## src/rtl/ck2ck_fifo_pkg.sv

```systemverilog
// Shared types and pointer helpers for the dual-clock FIFO controllers.
// Default widths here are common to the write and read sides.
package ck2ck_fifo_pkg;

  localparam int DEF_DATA_W = 8;
  localparam int DEF_ADDR_W = 4;

  typedef enum logic [1:0] {
    ST_INIT = 2'd0,
    ST_RUN  = 2'd1,
    ST_FULL = 2'd2
  } ty_Ck2CkFifoWrStates;

  function automatic logic [31:0] bin2gray(input logic [31:0] bin, input int width);
    logic [31:0] b;
    b = bin & ((32'h1 << width) - 32'h1);
    return b ^ (b >> 1);
  endfunction

  // Bits above width are masked to zero, so the MSB-down XOR chain is exact.
  function automatic logic [31:0] gray2bin(input logic [31:0] gray, input int width);
    logic [31:0] g;
    logic [31:0] b;
    g = gray & ((32'h1 << width) - 32'h1);
    b = '0;
    b[31] = g[31];
    for (int i = 30; i >= 0; i--) begin
      b[i] = b[i+1] ^ g[i];
    end
    return b;
  endfunction

endpackage

```

## src/rtl/ck2ck_sync_bus.sv

```systemverilog
// Multi-stage flip-flop synchroniser over a Gray-coded bus, cleared by reset.
module ck2ck_sync_bus #(
  parameter int WIDTH  = 5,
  parameter int STAGES = 2
) (
  input  logic             ck,
  input  logic             arst,
  input  logic [WIDTH-1:0] bus_async,
  output logic [WIDTH-1:0] bus_sync
);

  logic [WIDTH-1:0] stage_q [STAGES];

  always_ff @(posedge ck or posedge arst) begin
    if (arst) begin
      for (int i = 0; i < STAGES; i++) begin
        stage_q[i] <= '0;
      end
    end else begin
      stage_q[0] <= bus_async;
      for (int i = 1; i < STAGES; i++) begin
        stage_q[i] <= stage_q[i-1];
      end
    end
  end

  assign bus_sync = stage_q[STAGES-1];

endmodule

```

## src/rtl/ck2ck_fifo_wr_ctrl.sv

```systemverilog
// Write-side controller of the dual-clock FIFO (ckFast domain).
// Define CK2CK_WR_OVF_CNT_EN to add the saturating ovfCount / ovfClr pair.
module ck2ck_fifo_wr_ctrl
  import ck2ck_fifo_pkg::*;
#(
  parameter int DATA_W      = DEF_DATA_W,
  parameter int ADDR_W      = DEF_ADDR_W,
  parameter int SYNC_STAGES = 2,
  parameter int AFULL_TH    = 12
) (
  input  logic              ckFast,
  input  logic              arstFast,
  input  logic              pushValid,
  input  logic [DATA_W-1:0] pushData,
  output logic              pushReady,
  output logic              memWrEna,
  output logic [ADDR_W-1:0] memWrAddr,
  output logic [DATA_W-1:0] memWrData,
  output logic [ADDR_W:0]   wrPtrGray,
  input  logic [ADDR_W:0]   rdPtrGrayAsync,
  output logic              full,
  output logic              almostFull,
  output logic [ADDR_W:0]   level,
`ifdef CK2CK_WR_OVF_CNT_EN
  input  logic              ovfClr,
  output logic [15:0]       ovfCount,
`endif
  output logic              overflowErr
);

  localparam int               PTR_W     = ADDR_W + 1;
  localparam logic [2:0]       INIT_LAST = 3'(SYNC_STAGES);
  localparam logic [PTR_W-1:0] AFULL_LVL = PTR_W'(AFULL_TH);

  ty_Ck2CkFifoWrStates state, next_state;
  logic [2:0]       init_cnt;
  logic [PTR_W-1:0] wr_bin;
  logic [PTR_W-1:0] wr_bin_next;
  logic [PTR_W-1:0] wr_gray_next;
  logic [PTR_W-1:0] rd_sync;
  logic [PTR_W-1:0] rd_bin_sync;
  logic [PTR_W-1:0] full_gray;
  logic [PTR_W-1:0] level_next;
  logic             full_test;

  ck2ck_sync_bus #(
    .WIDTH (PTR_W),
    .STAGES(SYNC_STAGES)
  ) u_rd_sync (
    .ck       (ckFast),
    .arst     (arstFast),
    .bus_async(rdPtrGrayAsync),
    .bus_sync (rd_sync)
  );

  assign memWrEna  = pushValid & pushReady;
  assign memWrAddr = wr_bin[ADDR_W-1:0];
  assign memWrData = pushData;

  // Full and level are judged on the post-push pointer so the 2**ADDR_W-th
  // write raises full on its own edge and no later word can overwrite.
  assign wr_bin_next  = wr_bin + PTR_W'(memWrEna);
  assign wr_gray_next = PTR_W'(bin2gray(32'(wr_bin_next), PTR_W));
  assign rd_bin_sync  = PTR_W'(gray2bin(32'(rd_sync), PTR_W));
  assign full_gray    = {~rd_sync[PTR_W-1 -: 2], rd_sync[PTR_W-3:0]};
  assign full_test    = (wr_gray_next == full_gray);
  assign level_next   = wr_bin_next - rd_bin_sync;

  always_comb begin
    next_state = state;
    case (state)
      ST_INIT: if (init_cnt == INIT_LAST) next_state = ST_RUN;
      ST_RUN:  if (full_test) next_state = ST_FULL;
      ST_FULL: if (!full_test) next_state = ST_RUN;
      default: next_state = ST_INIT;
    endcase
  end

  always_ff @(posedge ckFast or posedge arstFast) begin
    if (arstFast) begin
      state       <= ST_INIT;
      init_cnt    <= '0;
      wr_bin      <= '0;
      wrPtrGray   <= '0;
      pushReady   <= 1'b0;
      full        <= 1'b0;
      almostFull  <= 1'b0;
      level       <= '0;
      overflowErr <= 1'b0;
    end else begin
      state <= next_state;
      if (state == ST_INIT && init_cnt != INIT_LAST) begin
        init_cnt <= init_cnt + 3'd1;
      end
      wr_bin      <= wr_bin_next;
      wrPtrGray   <= wr_gray_next;
      pushReady   <= (next_state == ST_RUN);
      full        <= (next_state == ST_FULL);
      level       <= level_next;
      almostFull  <= (level_next >= AFULL_LVL);
      overflowErr <= pushValid & full;
    end
  end

`ifdef CK2CK_WR_OVF_CNT_EN
  always_ff @(posedge ckFast or posedge arstFast) begin
    if (arstFast) begin
      ovfCount <= '0;
    end else if (ovfClr) begin
      ovfCount <= '0;
    end else if (overflowErr && ovfCount != 16'hFFFF) begin
      ovfCount <= ovfCount + 16'd1;
    end
  end
`endif

endmodule

```

## config.mk

```make
export PLATFORM = ihp-sg13g2
export DESIGN_NAME = ck2ck_fifo_wr_ctrl
export DESIGN_NICKNAME = d
export VERILOG_FILES = /design/src/rtl/ck2ck_fifo_pkg.sv /design/src/rtl/ck2ck_sync_bus.sv /design/src/rtl/ck2ck_fifo_wr_ctrl.sv
export SDC_FILE = /design/constraint.sdc
export NUM_CORES = 1
export LEC_CHECK = 0
export BUFFER_PORTS_ARGS = -buffer_cell sg13g2_buf_2
export CORE_AREA = 20 20 92 95
export DETAILED_ROUTE_END_ITERATION = 8
export DIE_AREA = 0 0 112 115
export GPL_ROUTABILITY_DRIVEN = 0
export PLACE_DENSITY_LB_ADDON = 0.2
export SYNTH_ARGS = -nofsm -noshare
export SYNTH_HDL_FRONTEND = slang
export SYNTH_SLANG_ARGS = --single-unit
```

## constraint.sdc

```tcl
create_clock -name ckFast -period 2.43 [get_ports ckFast]
set_input_delay 0.486 -clock ckFast [delete_from_list [all_inputs] [get_ports ckFast]]
set_output_delay 0.486 -clock ckFast [all_outputs]
set_load 0.005 [all_outputs]
```

* Yosys cells after proc, flatten, opt, wreduce, memory -nomap -nowiden
Cells that the tools add are included.
** Storage, ports and cells
- Register bits after elaboration :: 34
- Output and inout port bits :: 27
- Bits of input ports :: 16
- Logic and storage cells :: 36
** Cells by class
- Bitwise operators :: 8
- Multiplexer cells :: 4
- Reduce and logical (&&, ||, !) cells :: 2
- Add/subtract/negate cells :: 3
- $lt $le $gt $ge :: 1
- Eq/ne operators :: 7
** Operators with widths (number)
- 2-bit two-way mux :: 3
- 2-bit one-hot mux with 3 select lines :: 1
- 5-bit by 1-bit adder with 5-bit output :: 1
- 5-bit equality test :: 1
- 5-bit by 4-bit greater-or-equal comparator with 1-bit output, second input constant :: 1
- 5-bit subtractor :: 1
- 5-bit by 4-bit XOR with 5-bit output :: 1
- 2-bit by 1-bit equality test with 1-bit output, second input constant :: 2
- 2-bit equality test, second input constant :: 2
- 1-bit XOR :: 4
- 3-bit by 1-bit adder with 3-bit output, second input constant :: 1
- 3-bit by 2-bit equality test with 1-bit output, second input constant :: 1
- 3-bit by 2-bit inequality test with 1-bit output, second input constant :: 1
- 1-bit bitwise AND :: 2
- 2-bit logical NOT :: 1
- 2-bit NOT :: 1
- 1-bit logical AND :: 1

* Depth between registers and ports, before layout
Gate-level depths: netlist of the first run.
- Depth after elaboration :: 7
- Mapped depth :: 11
- Gate-level depth less buffers :: 9

* Hierarchy
From an unflattened synthesis of the first run, not the netlist that was laid out.
** Unflattened totals
- Cells, all modules :: 173
- Area total of the unflattened synthesis :: 3004.6 sq um
** By module, submodules not included
- ck2ck_fifo_wr_ctrl :: area each 2471.1 sq um, cells each 157, instances 1, seq. area each 1028.8 sq um
- ck2ck_sync_bus :: area each 533.4 sq um, cells each 16, instances 1, seq. area each 489.9 sq um

* Worst setup path after synthesis of the first run
No wires, ideal clock.
- Kind :: in2reg
- Start :: input pushValid
- End :: register almostFull
- Stages on the path :: 9
- Path buffers :: 0
- Slack :: 0.638 ns
- Data required time :: 2.303 ns
- Data arrival time :: 1.664 ns
- Library setup time :: 0.127 ns
- Cells stage by stage :: and2_2 -> xnor2_1 -> mux2_1 -> o21ai_1 -> a221oi_1 -> nand3_1 -> a21oi_2 -> o21ai_1 -> a22oi_1
** On the way
- Word-level cells in the longest chain between the ends :: 4
** Ends and longest elaborated chain
- start: declaration :: RTL line ck2ck_fifo_wr_ctrl.sv:13 : input logic pushValid,
- 1-bit bitwise AND :: RTL line ck2ck_fifo_wr_ctrl.sv:56 : assign memWrEna = pushValid & pushReady;
- 5-bit by 1-bit adder with 5-bit output :: RTL line ck2ck_fifo_wr_ctrl.sv:62 : assign wr_bin_next = wr_bin + PTR_W'(memWrEna);
- via wr_bin_next[0] :: RTL line ck2ck_fifo_wr_ctrl.sv:38 : logic [PTR_W-1:0] wr_bin_next;
- 5-bit subtractor :: RTL line ck2ck_fifo_wr_ctrl.sv:67 : assign level_next = wr_bin_next - rd_bin_sync;
- 5-bit by 4-bit greater-or-equal comparator with 1-bit output :: RTL line ck2ck_fifo_wr_ctrl.sv:100 : almostFull <= (level_next >= AFULL_LVL);
- end signal: assignment :: RTL line ck2ck_fifo_wr_ctrl.sv:100
- end: declaration :: RTL line ck2ck_fifo_wr_ctrl.sv:22 : output logic almostFull,
The timed path passes the listed nets, and every way through them passes these cells.
A chain may end at the register's enable or synchronous reset.

* Worst setup path in the final report of the first run
- Start :: input pushValid
- End :: register almostFull
** On the way
- Word-level cells in the longest chain between the ends :: 4
** Ends and longest elaborated chain (RTL line)
- 1-bit bitwise AND :: ck2ck_fifo_wr_ctrl.sv:56
- 5-bit by 1-bit adder with 5-bit output :: ck2ck_fifo_wr_ctrl.sv:62
- 5-bit subtractor :: ck2ck_fifo_wr_ctrl.sv:67
- 5-bit by 4-bit greater-or-equal comparator with 1-bit output :: ck2ck_fifo_wr_ctrl.sv:100
No other way between the ends.

==> results of run 1 <==
==> Yosys cell counts (all sizes together) <==
cell,number
nand2b,1
a221oi,2
and2,4
xnor2,21
mux2,6
nor4,1
nor2b,3
xor2,7
nor3,3
a22oi,3
nand2,6
nand4,2
and3,3
dfrbpq,31
inv,12
nor2,8
nand3,8
nand3b,1
o21ai,7
buf,12
a21oi,17
==> cell usage in the layout, fill, tap and decap left out, types with 6 or more instances in the layout <==
cell / synthesis / routed
dfrbpq_1: 31 / 31
buf_2: 2 / 26
xnor2_1: 21 / 21
a21oi_1: 16 / 16
inv_1: 12 / 13
buf_4: 0 / 9
nand3_1: 8 / 8
nor2_1: 8 / 8
buf_1: 8 / 8
xor2_1: 7 / 7
o21ai_1: 7 / 7
nand2_1: 6 / 6
==> through the flow <==
stage | std cells | hold WS [ps]
after detailed placement | 180 | 186.2
final | 190 | 194.3
after global placement | 180 | 184.7
after floorplan | 158 | 183.6
after global routing | 190 | 196.7
after CTS | 190 | 195.8
==> sequential cells by signal (all words and copies together) (netlist names) <==
| register | flops |
|---|---|
| almostFull | 1 |
| wrPtrGray | 5 |
| state | 1 |
| overflowErr | 1 |
| wr_bin | 4 |
| full | 1 |
| u_rd_sync.bus_sync | 5 |
| u_rd_sync.stage_q | 5 |
| level | 5 |
| init_cnt | 3 |
==> routing by layer <==
layer | GRT usage | wire length (um)
Metal2 | 0.1470 | 2413
Metal3 | 0.07046 | 1715
Metal4 | 0.003152 | 213
Metal5 | 0 | 0
==> power by group through the flow <==
stage	Combinational, uW	Sequential, uW	Clock, uW
2_1_floorplan	546	1010	0
4_1_cts	750	1020	252
5_1_grt	831	1030	272
3_3_place_gp	718	1020	0
3_5_place_dp	745	1030	0
6_report	742	1020	244
==> layout make-up <==
class                   count  area (um2)
multi-input cells         103        1163
clock inverters             1       5.443
inverters                  12       65.32
repair buffers             34       293.9
fillers                   267        1960
flip-flops and latches     31        1519
clock buffers               9       130.6
==> kinds of logic (layout without fill, tap and decap cells) <==
logic type / after synthesis / after routing / synth area share
DFF: 31 / 31 / 0.5291
and+or+nand+nor: 40 / 40 / 0.1252
AOI/OAI and AO/OA: 29 / 29 / 0.09921
buffers and inverters: 24 / 56 / 0.06574
muxes: 6 / 6 / 0.03919
xor gates and xnor gates: 28 / 28 / 0.1416
==> final timing paths <==
kind	cells past startpoint	slack (ps)	end
setup / recovery	9	500	almostFull
hold / removal	0	190	u_rd_sync.bus_sync[0]
setup reg to reg	8	590	almostFull
hold reg to reg	0	190	u_rd_sync.bus_sync[0]
max in group asynchronous	4	1420	level[1]
min in group asynchronous	2	540	wr_bin[3]
==> metrics, run 1 <==
MaxCap Viol Count=0; switching power=580.5 uW; starting density of the core=0.5588; hold path startpoint=u_rd_sync.stage_q[5]; post-synthesis cell type count=26; unrepaired setup endpoints after global routing=no; CP delay by family, top=compound AO/OA/AOI/OAI gates; synthesis warning total=1; vias in the first global route=1141; Max VDD drop=5.741 mV; Nets=207; Worst slew margin=0.8293; combinational share of power=0.371; Sequential Power Share=0.508; Setup TNS Final=0 ps; clk slew on worst S/H paths=40 ps; Via Count=1163; worst slack, placed=311.5 ps; area grow syn2layout=10.68%; Yosys top cell area share=0.5291; status=completed; overflow left after global routing=0; Power Internal=1422 uW; max incr delay on CP=390 ps; Sw Ratio=0.2898; slowest CP cell=a221oi_1; total power=2003 uW; number of buffers added on ports=26; max-fanout violation count=0; initial antenna violation count=0; antenna diode count=0; Pwr Density=630.5 mW/mm2; Max Transition Viols Final=0; DIE AREA=0.01288 mm2; Final setup viols=0; average wire per standard cell=22.85 um; dominant cells by area after synthesis=dfrbpq_1, xnor2_1, a21oi_1; Via density=6.121; launch point of the critical path=pushValid; part of the cycle the worst path needs=0.7925; CP arrival=2010 ps; Peak Freq=519.3 MHz; Core ar.=0.005137 mm2; CP Launch Type=input port; total length of routed wires=4342 um; mapped cell area=0.002870 mm2; crit-path max FO=7; CP bufs+invs=1; critical path class=input port to flip-flop; n_taps=0; Critical Path, Cell by Cell=buf_2, nand4_1, xor2_1, mux2_1, a221oi_1, nand3_1, a21oi_2, o21ai_1, a22oi_1; first-pass GRT wire length=7092 um; Post-CTS Setup Repair Bufs=0; min cycle time layout=1926 ps; power share of the clock group=0.122; Worst-Margin Slew=428.0 ps; Worst setup EP type=flip-flop; post-synthesis sequential area ratio=0.5291; die width=112 um; Hold Buf Count CTS=0; worst skew pair latency=210 ps; IO Pins=43; Mapped Avg Cell Area=18.17 um2; share of layout cells above drive strength 1=0.2053; Placed Area=0.003041 mm2; cts bufs inserted=9; Worst Slack Setup Final=504.3 ps; TritonCTS clock tree=built; fin area=0.003177 mm2; Detailed Route Iter0 Violations=73; Synth area leader=dfrbpq_1; Layout Utilization=0.6185; Hold Crit Class=flip-flop to flip-flop; # rows=19; Detail Placement HPWL=3412 um; syn nets=174; pin count of the biggest net entering global routing=9; Worst R2R Start=wr_bin[0]; Clock Sinks=31; number of synthesized register bits=31; antenna-violating nets left=0; Syn Inst Count=158; # DRC=0; GR Util All Layers=0.05206; clk_skew=3.223 ps; H-Tree Depth=3; CTS max path bufs=2; Die Y=115 um; root buffer cell=buf_4; TritonRoute pass-1 iters=4; final hold vios=0; required time worst endpoint=2510 ps; post_cts resized=0; Lkg Pwr=0.1393 uW
No activity file was read; power rests on OpenSTA's default activity.
==> run 2, diff against run 1 <==
--- a/config.mk
+++ b/config.mk
@@ -5,10 +5,11 @@
 export SDC_FILE = /design/constraint.sdc
 export NUM_CORES = 1
 export LEC_CHECK = 0
+export ABC_AREA = 1
 export BUFFER_PORTS_ARGS = -buffer_cell sg13g2_buf_2
-export CORE_AREA = 20 20 92 95
+export CORE_AREA = 20 20 91 94
 export DETAILED_ROUTE_END_ITERATION = 8
-export DIE_AREA = 0 0 112 115
+export DIE_AREA = 0 0 111 114
 export GPL_ROUTABILITY_DRIVEN = 0
 export PLACE_DENSITY_LB_ADDON = 0.2
 export SYNTH_ARGS = -nofsm -noshare
==> constraint.sdc (replaced) <==
create_clock -name ckFast -period 1.8 [get_ports ckFast]
set_input_delay 0.36 -clock ckFast [delete_from_list [all_inputs] [get_ports ckFast]]
set_output_delay 0.36 -clock ckFast [all_outputs]
set_load 0.005 [all_outputs]
==> metrics, run 2 <==
status=completed (unchanged); average wire per standard cell=20.75 um (was 22.85 um); area grow syn2layout=13.94% (was 10.68%); overflow left after global routing=0 (unchanged); fin area=0.002803 mm2 (was 0.003177 mm2); pin count of the biggest net entering global routing=9 (unchanged); worst slack, placed=123.2 ps (was 311.5 ps); clk slew on worst S/H paths=40 ps (about the same); clk_skew=3.101 ps (was 3.223 ps); final hold vios=0 (unchanged); Via density=5.211 (was 6.121); max-fanout violation count=0 (unchanged); slowest CP cell=dfrbpq_1 (was a221oi_1); vias in the first global route=969 (was 1141); Via Count=865 (was 1163); predominant post-synthesis flop cell=dfrbpq_1 (unchanged); initial antenna violation count=0 (unchanged); cts bufs inserted=9 (unchanged); n_taps=0 (unchanged); IO Pins=43 (unchanged); post_cts resized=0 (unchanged); fin cells=166 (was 190); Worst Slack Setup Final=332.9 ps (was 504.3 ps); max incr delay on CP=210 ps (was 390 ps); first-pass GRT wire length=5932 um (was 7092 um); antenna-violating nets left=0 (unchanged); total power=2423 uW (was 2003 uW); Nets=183 (was 207); most frequent cell after synthesis=dfrbpq_1 (unchanged); most frequent cells in the layout=dfrbpq_1, buf_2, nand2_1, inv_1, xnor2_1 (was dfrbpq_1, buf_2, xnor2_1, a21oi_1, inv_1); part of the cycle the worst path needs=0.8150; min cycle time layout=1467 ps; Peak Freq=681.6 MHz; Worst slew margin=0.9047 (was 0.8293); Placed Area=0.002667 mm2 (was 0.003041 mm2); crit-path max FO=4 (was 7); TritonCTS clock tree=built (unchanged); Global Route Metal4 Usage=0.001965 (was 0.003152); # placed instances=156 (was 180); DRT Metal2 WL=1999 um (was 2413 um); Detailed Route Iter0 Violations=35 (was 73); antenna diode count=0 (unchanged); worst skew pair latency=210 ps (about the same); synthesis warning total=1 (unchanged); Syn Inst Count=134 (was 158); # DRC=0 (unchanged); dominant cells by area after synthesis=dfrbpq_1, xnor2_1, nand2_1 (was dfrbpq_1, xnor2_1, a21oi_1); TritonRoute pass-1 iters=4 (unchanged); global routing usage on Metal2=0.1203 (was 0.1470); Detail Placement HPWL=2744 um (was 3412 um); Lkg Pwr=0.1386 uW (was 0.1393 uW); CTS max path bufs=2 (unchanged); share of layout cells above drive strength 1=0.2771 (was 0.2053); number of buffers added on ports=26 (unchanged); GR Util Metal3=0.06758 (was 0.07046); CP Launch Type=flip-flop (was input port); Hold Buf Count CTS=0 (unchanged); R2R setup slack=330 ps (was 590 ps); area of the multi-input gates=785.6 um2 (was 0.001163 mm2); GR Util All Layers=0.04544 (was 0.05206); Commonest cells post-synth=dfrbpq_1, nand2_1, inv_1 (was dfrbpq_1, xnor2_1, a21oi_1); post-synthesis sequential area ratio=0.6173 (was 0.5291); required time worst endpoint=1900 ps (was 2510 ps); root buffer cell=buf_4 (unchanged); die width=111 um (was 112 um); Die Y=114 um (was 115 um); DIE AREA=0.01265 mm2 (was 0.01288 mm2); WL Metal4=35 um (was 213 um); Metal3 wire len=1410 um (was 1715 um); commonest non-fill, non-tap cell in the layout=dfrbpq_1 (unchanged); Synth area leader=dfrbpq_1 (unchanged); Clock Sinks=31 (unchanged); Max VDD drop=9.264 mV (was 5.741 mV); Most Crowded Layer GR=Metal2 (unchanged); total length of routed wires=3445 um (was 4342 um); Register Area=0.001519 mm2 (unchanged); MaxCap Viol Count=0 (unchanged); Pwr Density=864.3 mW/mm2 (was 630.5 mW/mm2); syn nets=150 (was 174); H-Tree Depth=3 (unchanged); CP arrival=1570 ps (was 2010 ps); # rows=18 (was 19); Worst-Margin Slew=238.9 ps (was 428.0 ps); Mapped Avg Cell Area=18.36 um2 (was 18.17 um2); starting density of the core=0.5125 (was 0.5588); unrepaired setup endpoints after global routing=no (unchanged); Yosys top cell area share=0.6173 (was 0.5291); number of synthesized register bits=31 (unchanged); Hold Crit Class=flip-flop to flip-flop (unchanged); fill cell count=266 (was 267); Critical Path, Cell by Cell=nand2_2, nor2b_2, nand2_1, nor2_1, nand2_1, xnor2_1, a21oi_1, xnor2_1, nor4_2, and2_1 (was buf_2, nand4_1, xor2_1, mux2_1, a221oi_1, nand3_1, a21oi_2, o21ai_1, a22oi_1); Setup TNS Final=0 ps (unchanged); Post-CTS Setup Repair Bufs=0 (unchanged); Final setup viols=0 (unchanged); Worst setup EP type=flip-flop (unchanged); mapped cell area=0.002460 mm2 (was 0.002870 mm2); critical path class=flip-flop to flip-flop (was input port to flip-flop); Max Transition Viols Final=0 (unchanged); Core ar.=0.004801 mm2 (was 0.005137 mm2); post-synthesis cell type count=16 (was 26)
run 2: changes by cell type after synthesis, sizes merged, moves of 4 or more:
| cell | change |
|---|---|
| buf | -4 |
| inv | +6 |
| nand2 | +23 |
| xnor2 | -8 |
| nand3 | +4 |
| a21oi | -14 |
| o21ai | -6 |
| mux2 | -6 |
run 2: path summary, 6_finish.rpt:
path / from / end / cells past startpoint
max in group asynchronous: arstFast / wrPtrGray[1] / 3
min in group asynchronous: arstFast / u_rd_sync.bus_sync[2] / 2
worst min register to register: u_rd_sync.stage_q[5] / u_rd_sync.bus_sync[0] / 0
worst max-delay path: state[0] / full / 10
worst min-delay path: u_rd_sync.stage_q[5] / u_rd_sync.bus_sync[0] / 0
worst max register to register: state[0] / full / 10
run 2: where the power goes:
group / total [uW] / switching, uW / internal, uW
combinational: 757 / 399 / 358
clock: 331 / 147 / 184
sequential: 1330 / 64.9 / 1270
total: 2420 / 611 / 1810
run 2: cell families after synthesis:
kind of cell	share of synthesized area
compound gates	0.01475
xor+xnor	0.1062
buf+inv	0.06342
flops	0.6173
simple gates	0.1984
run 2: layout make-up:
class                           count  area share
Clock inverter                      1    0.001942
Multi-Input combinational cell     77      0.2803
Timing Repair Buffer               30     0.09450
Sequential cell                    31      0.5417
Clock buffer                        9     0.04660
Inverter                           18     0.03495
run 2: worst max-delay path, delay by kind of cell (launching register included):
family | cells | cell delay (ps)
flip-flops | 1 | 210
XOR/XNOR | 2 | 290
AO/OA/AOI/OAI | 1 | 130
AND/OR/NAND/NOR | 7 | 720
run 2: per-layer routing:
layer	up-vias	share of wire
Metal2	355	0.58
Metal3	16	0.41
Metal4	0	0.010
Metal1	494	-
Metal5	-	0
run 2: metrics by stage:
step                utilization  hold slack (ps)
floorplan                     -            183.6
global placement         0.5556            184.7
detailed placement       0.5556            184.2
CTS                      0.5839            194.0
global route             0.5839            196.9
finish                   0.5839            193.6
==> run 3, diff against run 2 <==
--- a/config.mk
+++ b/config.mk
@@ -5,11 +5,11 @@
 export SDC_FILE = /design/constraint.sdc
 export NUM_CORES = 1
 export LEC_CHECK = 0
-export ABC_AREA = 1
+export ABC_AREA = 0
 export BUFFER_PORTS_ARGS = -buffer_cell sg13g2_buf_2
-export CORE_AREA = 20 20 91 94
+export CORE_AREA = 20 20 95 98
 export DETAILED_ROUTE_END_ITERATION = 8
-export DIE_AREA = 0 0 111 114
+export DIE_AREA = 0 0 115 118
 export GPL_ROUTABILITY_DRIVEN = 0
 export PLACE_DENSITY_LB_ADDON = 0.2
 export SYNTH_ARGS = -nofsm -noshare
==> constraint.sdc (replaced) <==
create_clock -name ckFast -period 1.5 [get_ports ckFast]
set_input_delay 0.3 -clock ckFast [delete_from_list [all_inputs] [get_ports ckFast]]
set_output_delay 0.3 -clock ckFast [all_outputs]
set_load 0.005 [all_outputs]
==> metrics, run 3 (synthesis results as in run 1) <==
antenna-violating nets left=0 (unchanged); overflow left after global routing=0 (unchanged); Critical Path, Cell by Cell=xnor2_1, buf_1, xnor2_1, buf_1, nor2_1, a221oi_1, buf_2, nor2_2, o21ai_1, nor2_1, a21oi_1, xnor2_1 (was nand2_2, nor2b_2, nand2_1, nor2_1, nand2_1, xnor2_1, a21oi_1, xnor2_1, nor4_2, and2_1); hold path startpoint=rdPtrGrayAsync[1] (was u_rd_sync.stage_q[5]); # DRC=0 (unchanged); number of buffers added on ports=26 (unchanged); Metal3 wire len=2091 um (was 1410 um); n_taps=0 (unchanged); Clock Sinks=31 (unchanged); antenna diode count=0 (unchanged); share of layout cells above drive strength 1=0.2478 (was 0.2771); CP delay by family, top=buffers and inverters (was simple AND/OR/NAND/NOR gates); TritonRoute pass-1 iters=4 (unchanged); DIE AREA=0.01357 mm2 (was 0.01265 mm2); clk slew on worst S/H paths=40 ps (about the same); Worst setup EP type=flip-flop (unchanged); vias in the first global route=1358 (was 969); most frequent cells in the layout=buf_1, buf_2, dfrbpq_1, xnor2_1, a21oi_1 (was dfrbpq_1, buf_2, nand2_1, inv_1, xnor2_1); CP bufs+invs=3 (was 0); Core ar.=0.005343 mm2 (was 0.004801 mm2); Detail Placement HPWL=3721 um (was 2744 um); final hold vios=0 (unchanged); CP most frequent cell=xnor2_1; Worst-Margin Slew=250.2 ps (was 238.9 ps); worst slack, placed=-143.4 ps (was 123.2 ps); starting density of the core=0.5372 (was 0.5125); Hold Buf Count CTS=0 (unchanged); Lkg Pwr=0.1383 uW (was 0.1386 uW); launch point of the critical path=u_rd_sync.bus_sync[3] (was state[0]); min cycle time layout=1535 ps (was 1467 ps); slowest CP cell=dfrbpq_2 (was dfrbpq_1); IO Pins=43 (unchanged); MaxCap Viol Count=0 (unchanged); root buffer cell=buf_4 (unchanged); hold slack=166.3 ps (was 193.6 ps); CTS max path bufs=2 (unchanged); Worst R2R Start=u_rd_sync.bus_sync[3] (was state[0]); H-Tree Depth=3 (unchanged); Placed Area=0.003262 mm2 (was 0.002667 mm2); die width=115 um (was 111 um); fill cell count=256 (was 266); Via Count=1343 (was 865); pin count of the biggest net entering global routing=9 (unchanged); required time worst endpoint=1600 ps (was 1900 ps); Hold Crit Class=input port to flip-flop (was flip-flop to flip-flop); max incr delay on CP=190 ps (was 210 ps); clk_skew=6.035 ps (was 3.101 ps); WL Metal4=403 um (was 35 um); initial antenna violation count=0 (unchanged); Pwr Density=1015 mW/mm2 (was 864.3 mW/mm2); commonest non-fill, non-tap cell in the layout=buf_1 (was dfrbpq_1); CP Launch Type=flip-flop (unchanged); first-pass GRT wire length=8028 um (was 5932 um); status=finished, violations left (was completed); Worst slew margin=0.9002 (was 0.9047); Via density=5.942 (was 5.211); critical path class=flip-flop to flip-flop (unchanged); GR Util All Layers=0.05561 (was 0.04544); worst skew pair latency=220 ps (was 210 ps); average wire per standard cell=22.36 um (was 20.75 um); total length of routed wires=5053 um (was 3445 um); CP arrival=1630 ps (was 1570 ps); Detailed Route Iter0 Violations=68 (was 35); Worst Slack Setup Final=-35.20 ps (was 332.9 ps); Max Transition Viols Final=0 (unchanged); failing checks=negative setup slack; # rows=19 (was 18); Nets=243 (was 183); Setup TNS Final=-65.41 ps (was 0 ps); Peak Freq=651.4 MHz (was 681.6 MHz); Max VDD drop=6.266 mV (was 9.264 mV); part of the cycle the worst path needs=1.023 (was 0.8150); DRT Metal2 WL=2558 um (was 1999 um); area grow syn2layout=22.12% (was 13.94%); Die Y=118 um (was 114 um); cts bufs inserted=9 (unchanged); TritonCTS clock tree=built (unchanged); Final setup viols=2 (was 0); unrepaired setup endpoints after global routing=yes (was no); crit-path max FO=4 (unchanged); max-fanout violation count=0 (unchanged); fin area=0.003505 mm2 (was 0.002803 mm2)
run 3: cell types whose count changed in the layout (fill, tap and decap cells not counted), sizes merged, moves of 3 or more:
cell,change
inv,-6
o21ai,+6
a21oi,+14
nand3,-4
buf,+40
mux2,+6
nor3,+3
a22oi,+3
and3,+3
nand2,-23
xnor2,+8
run 3: report_power, final:
group | internal [uW] | switching, uW
registers | 1530 | 111
clock network | 221 | 185
logic | 748 | 764
total | 2500 | 1060
run 3: layer usage:
layer / up-vias / part of all wire / global-route usage
Metal3: 69 / 0.41 / 0.08480
Metal2: 591 / 0.51 / 0.1388
Metal5: - / 0 / 0
Metal1: 683 / - / -
Metal4: 0 / 0.080 / 0.004477
run 3: layout make-up:
cell class,count,area [um2],share of cell area
clock inverter,1,5.443,0.001553
inverter,12,65.32,0.01863
clock buffer,9,130.6,0.03727
timing repair buffer,70,593.3,0.1693
sequential,31,1528,0.4358
multi-input combinational,103,1183,0.3375
run 3: path summary, 6_finish.rpt:
check                      cells after the start  slack (ps)                    end
setup / recovery                              12         -40               level[4]
hold / removal                                 1         170   u_rd_sync.stage_q[6]
setup reg to reg                              12         -40               level[4]
max in group asynchronous                      3         810              wr_bin[2]
min in group asynchronous                      2         400               state[0]
hold reg to reg                                0         190  u_rd_sync.bus_sync[4]
run 3: per-stage QoR:
step / util / total power [uW] / cells
detailed placement: 0.6105 / 3044 / 208
global placement: 0.6105 / 2995 / 208
finish: 0.6560 / 3558 / 226
CTS: 0.6448 / 3510 / 222
floorplan: - / 2533 / 158
global route: 0.6560 / 3792 / 226
run 3: timing repair:
item,4_1_cts,5_1_grt
gates resized for setup,4,8
setup buffers,4,4
pin swaps,3,8
endpoints found under the setup margin,2,5
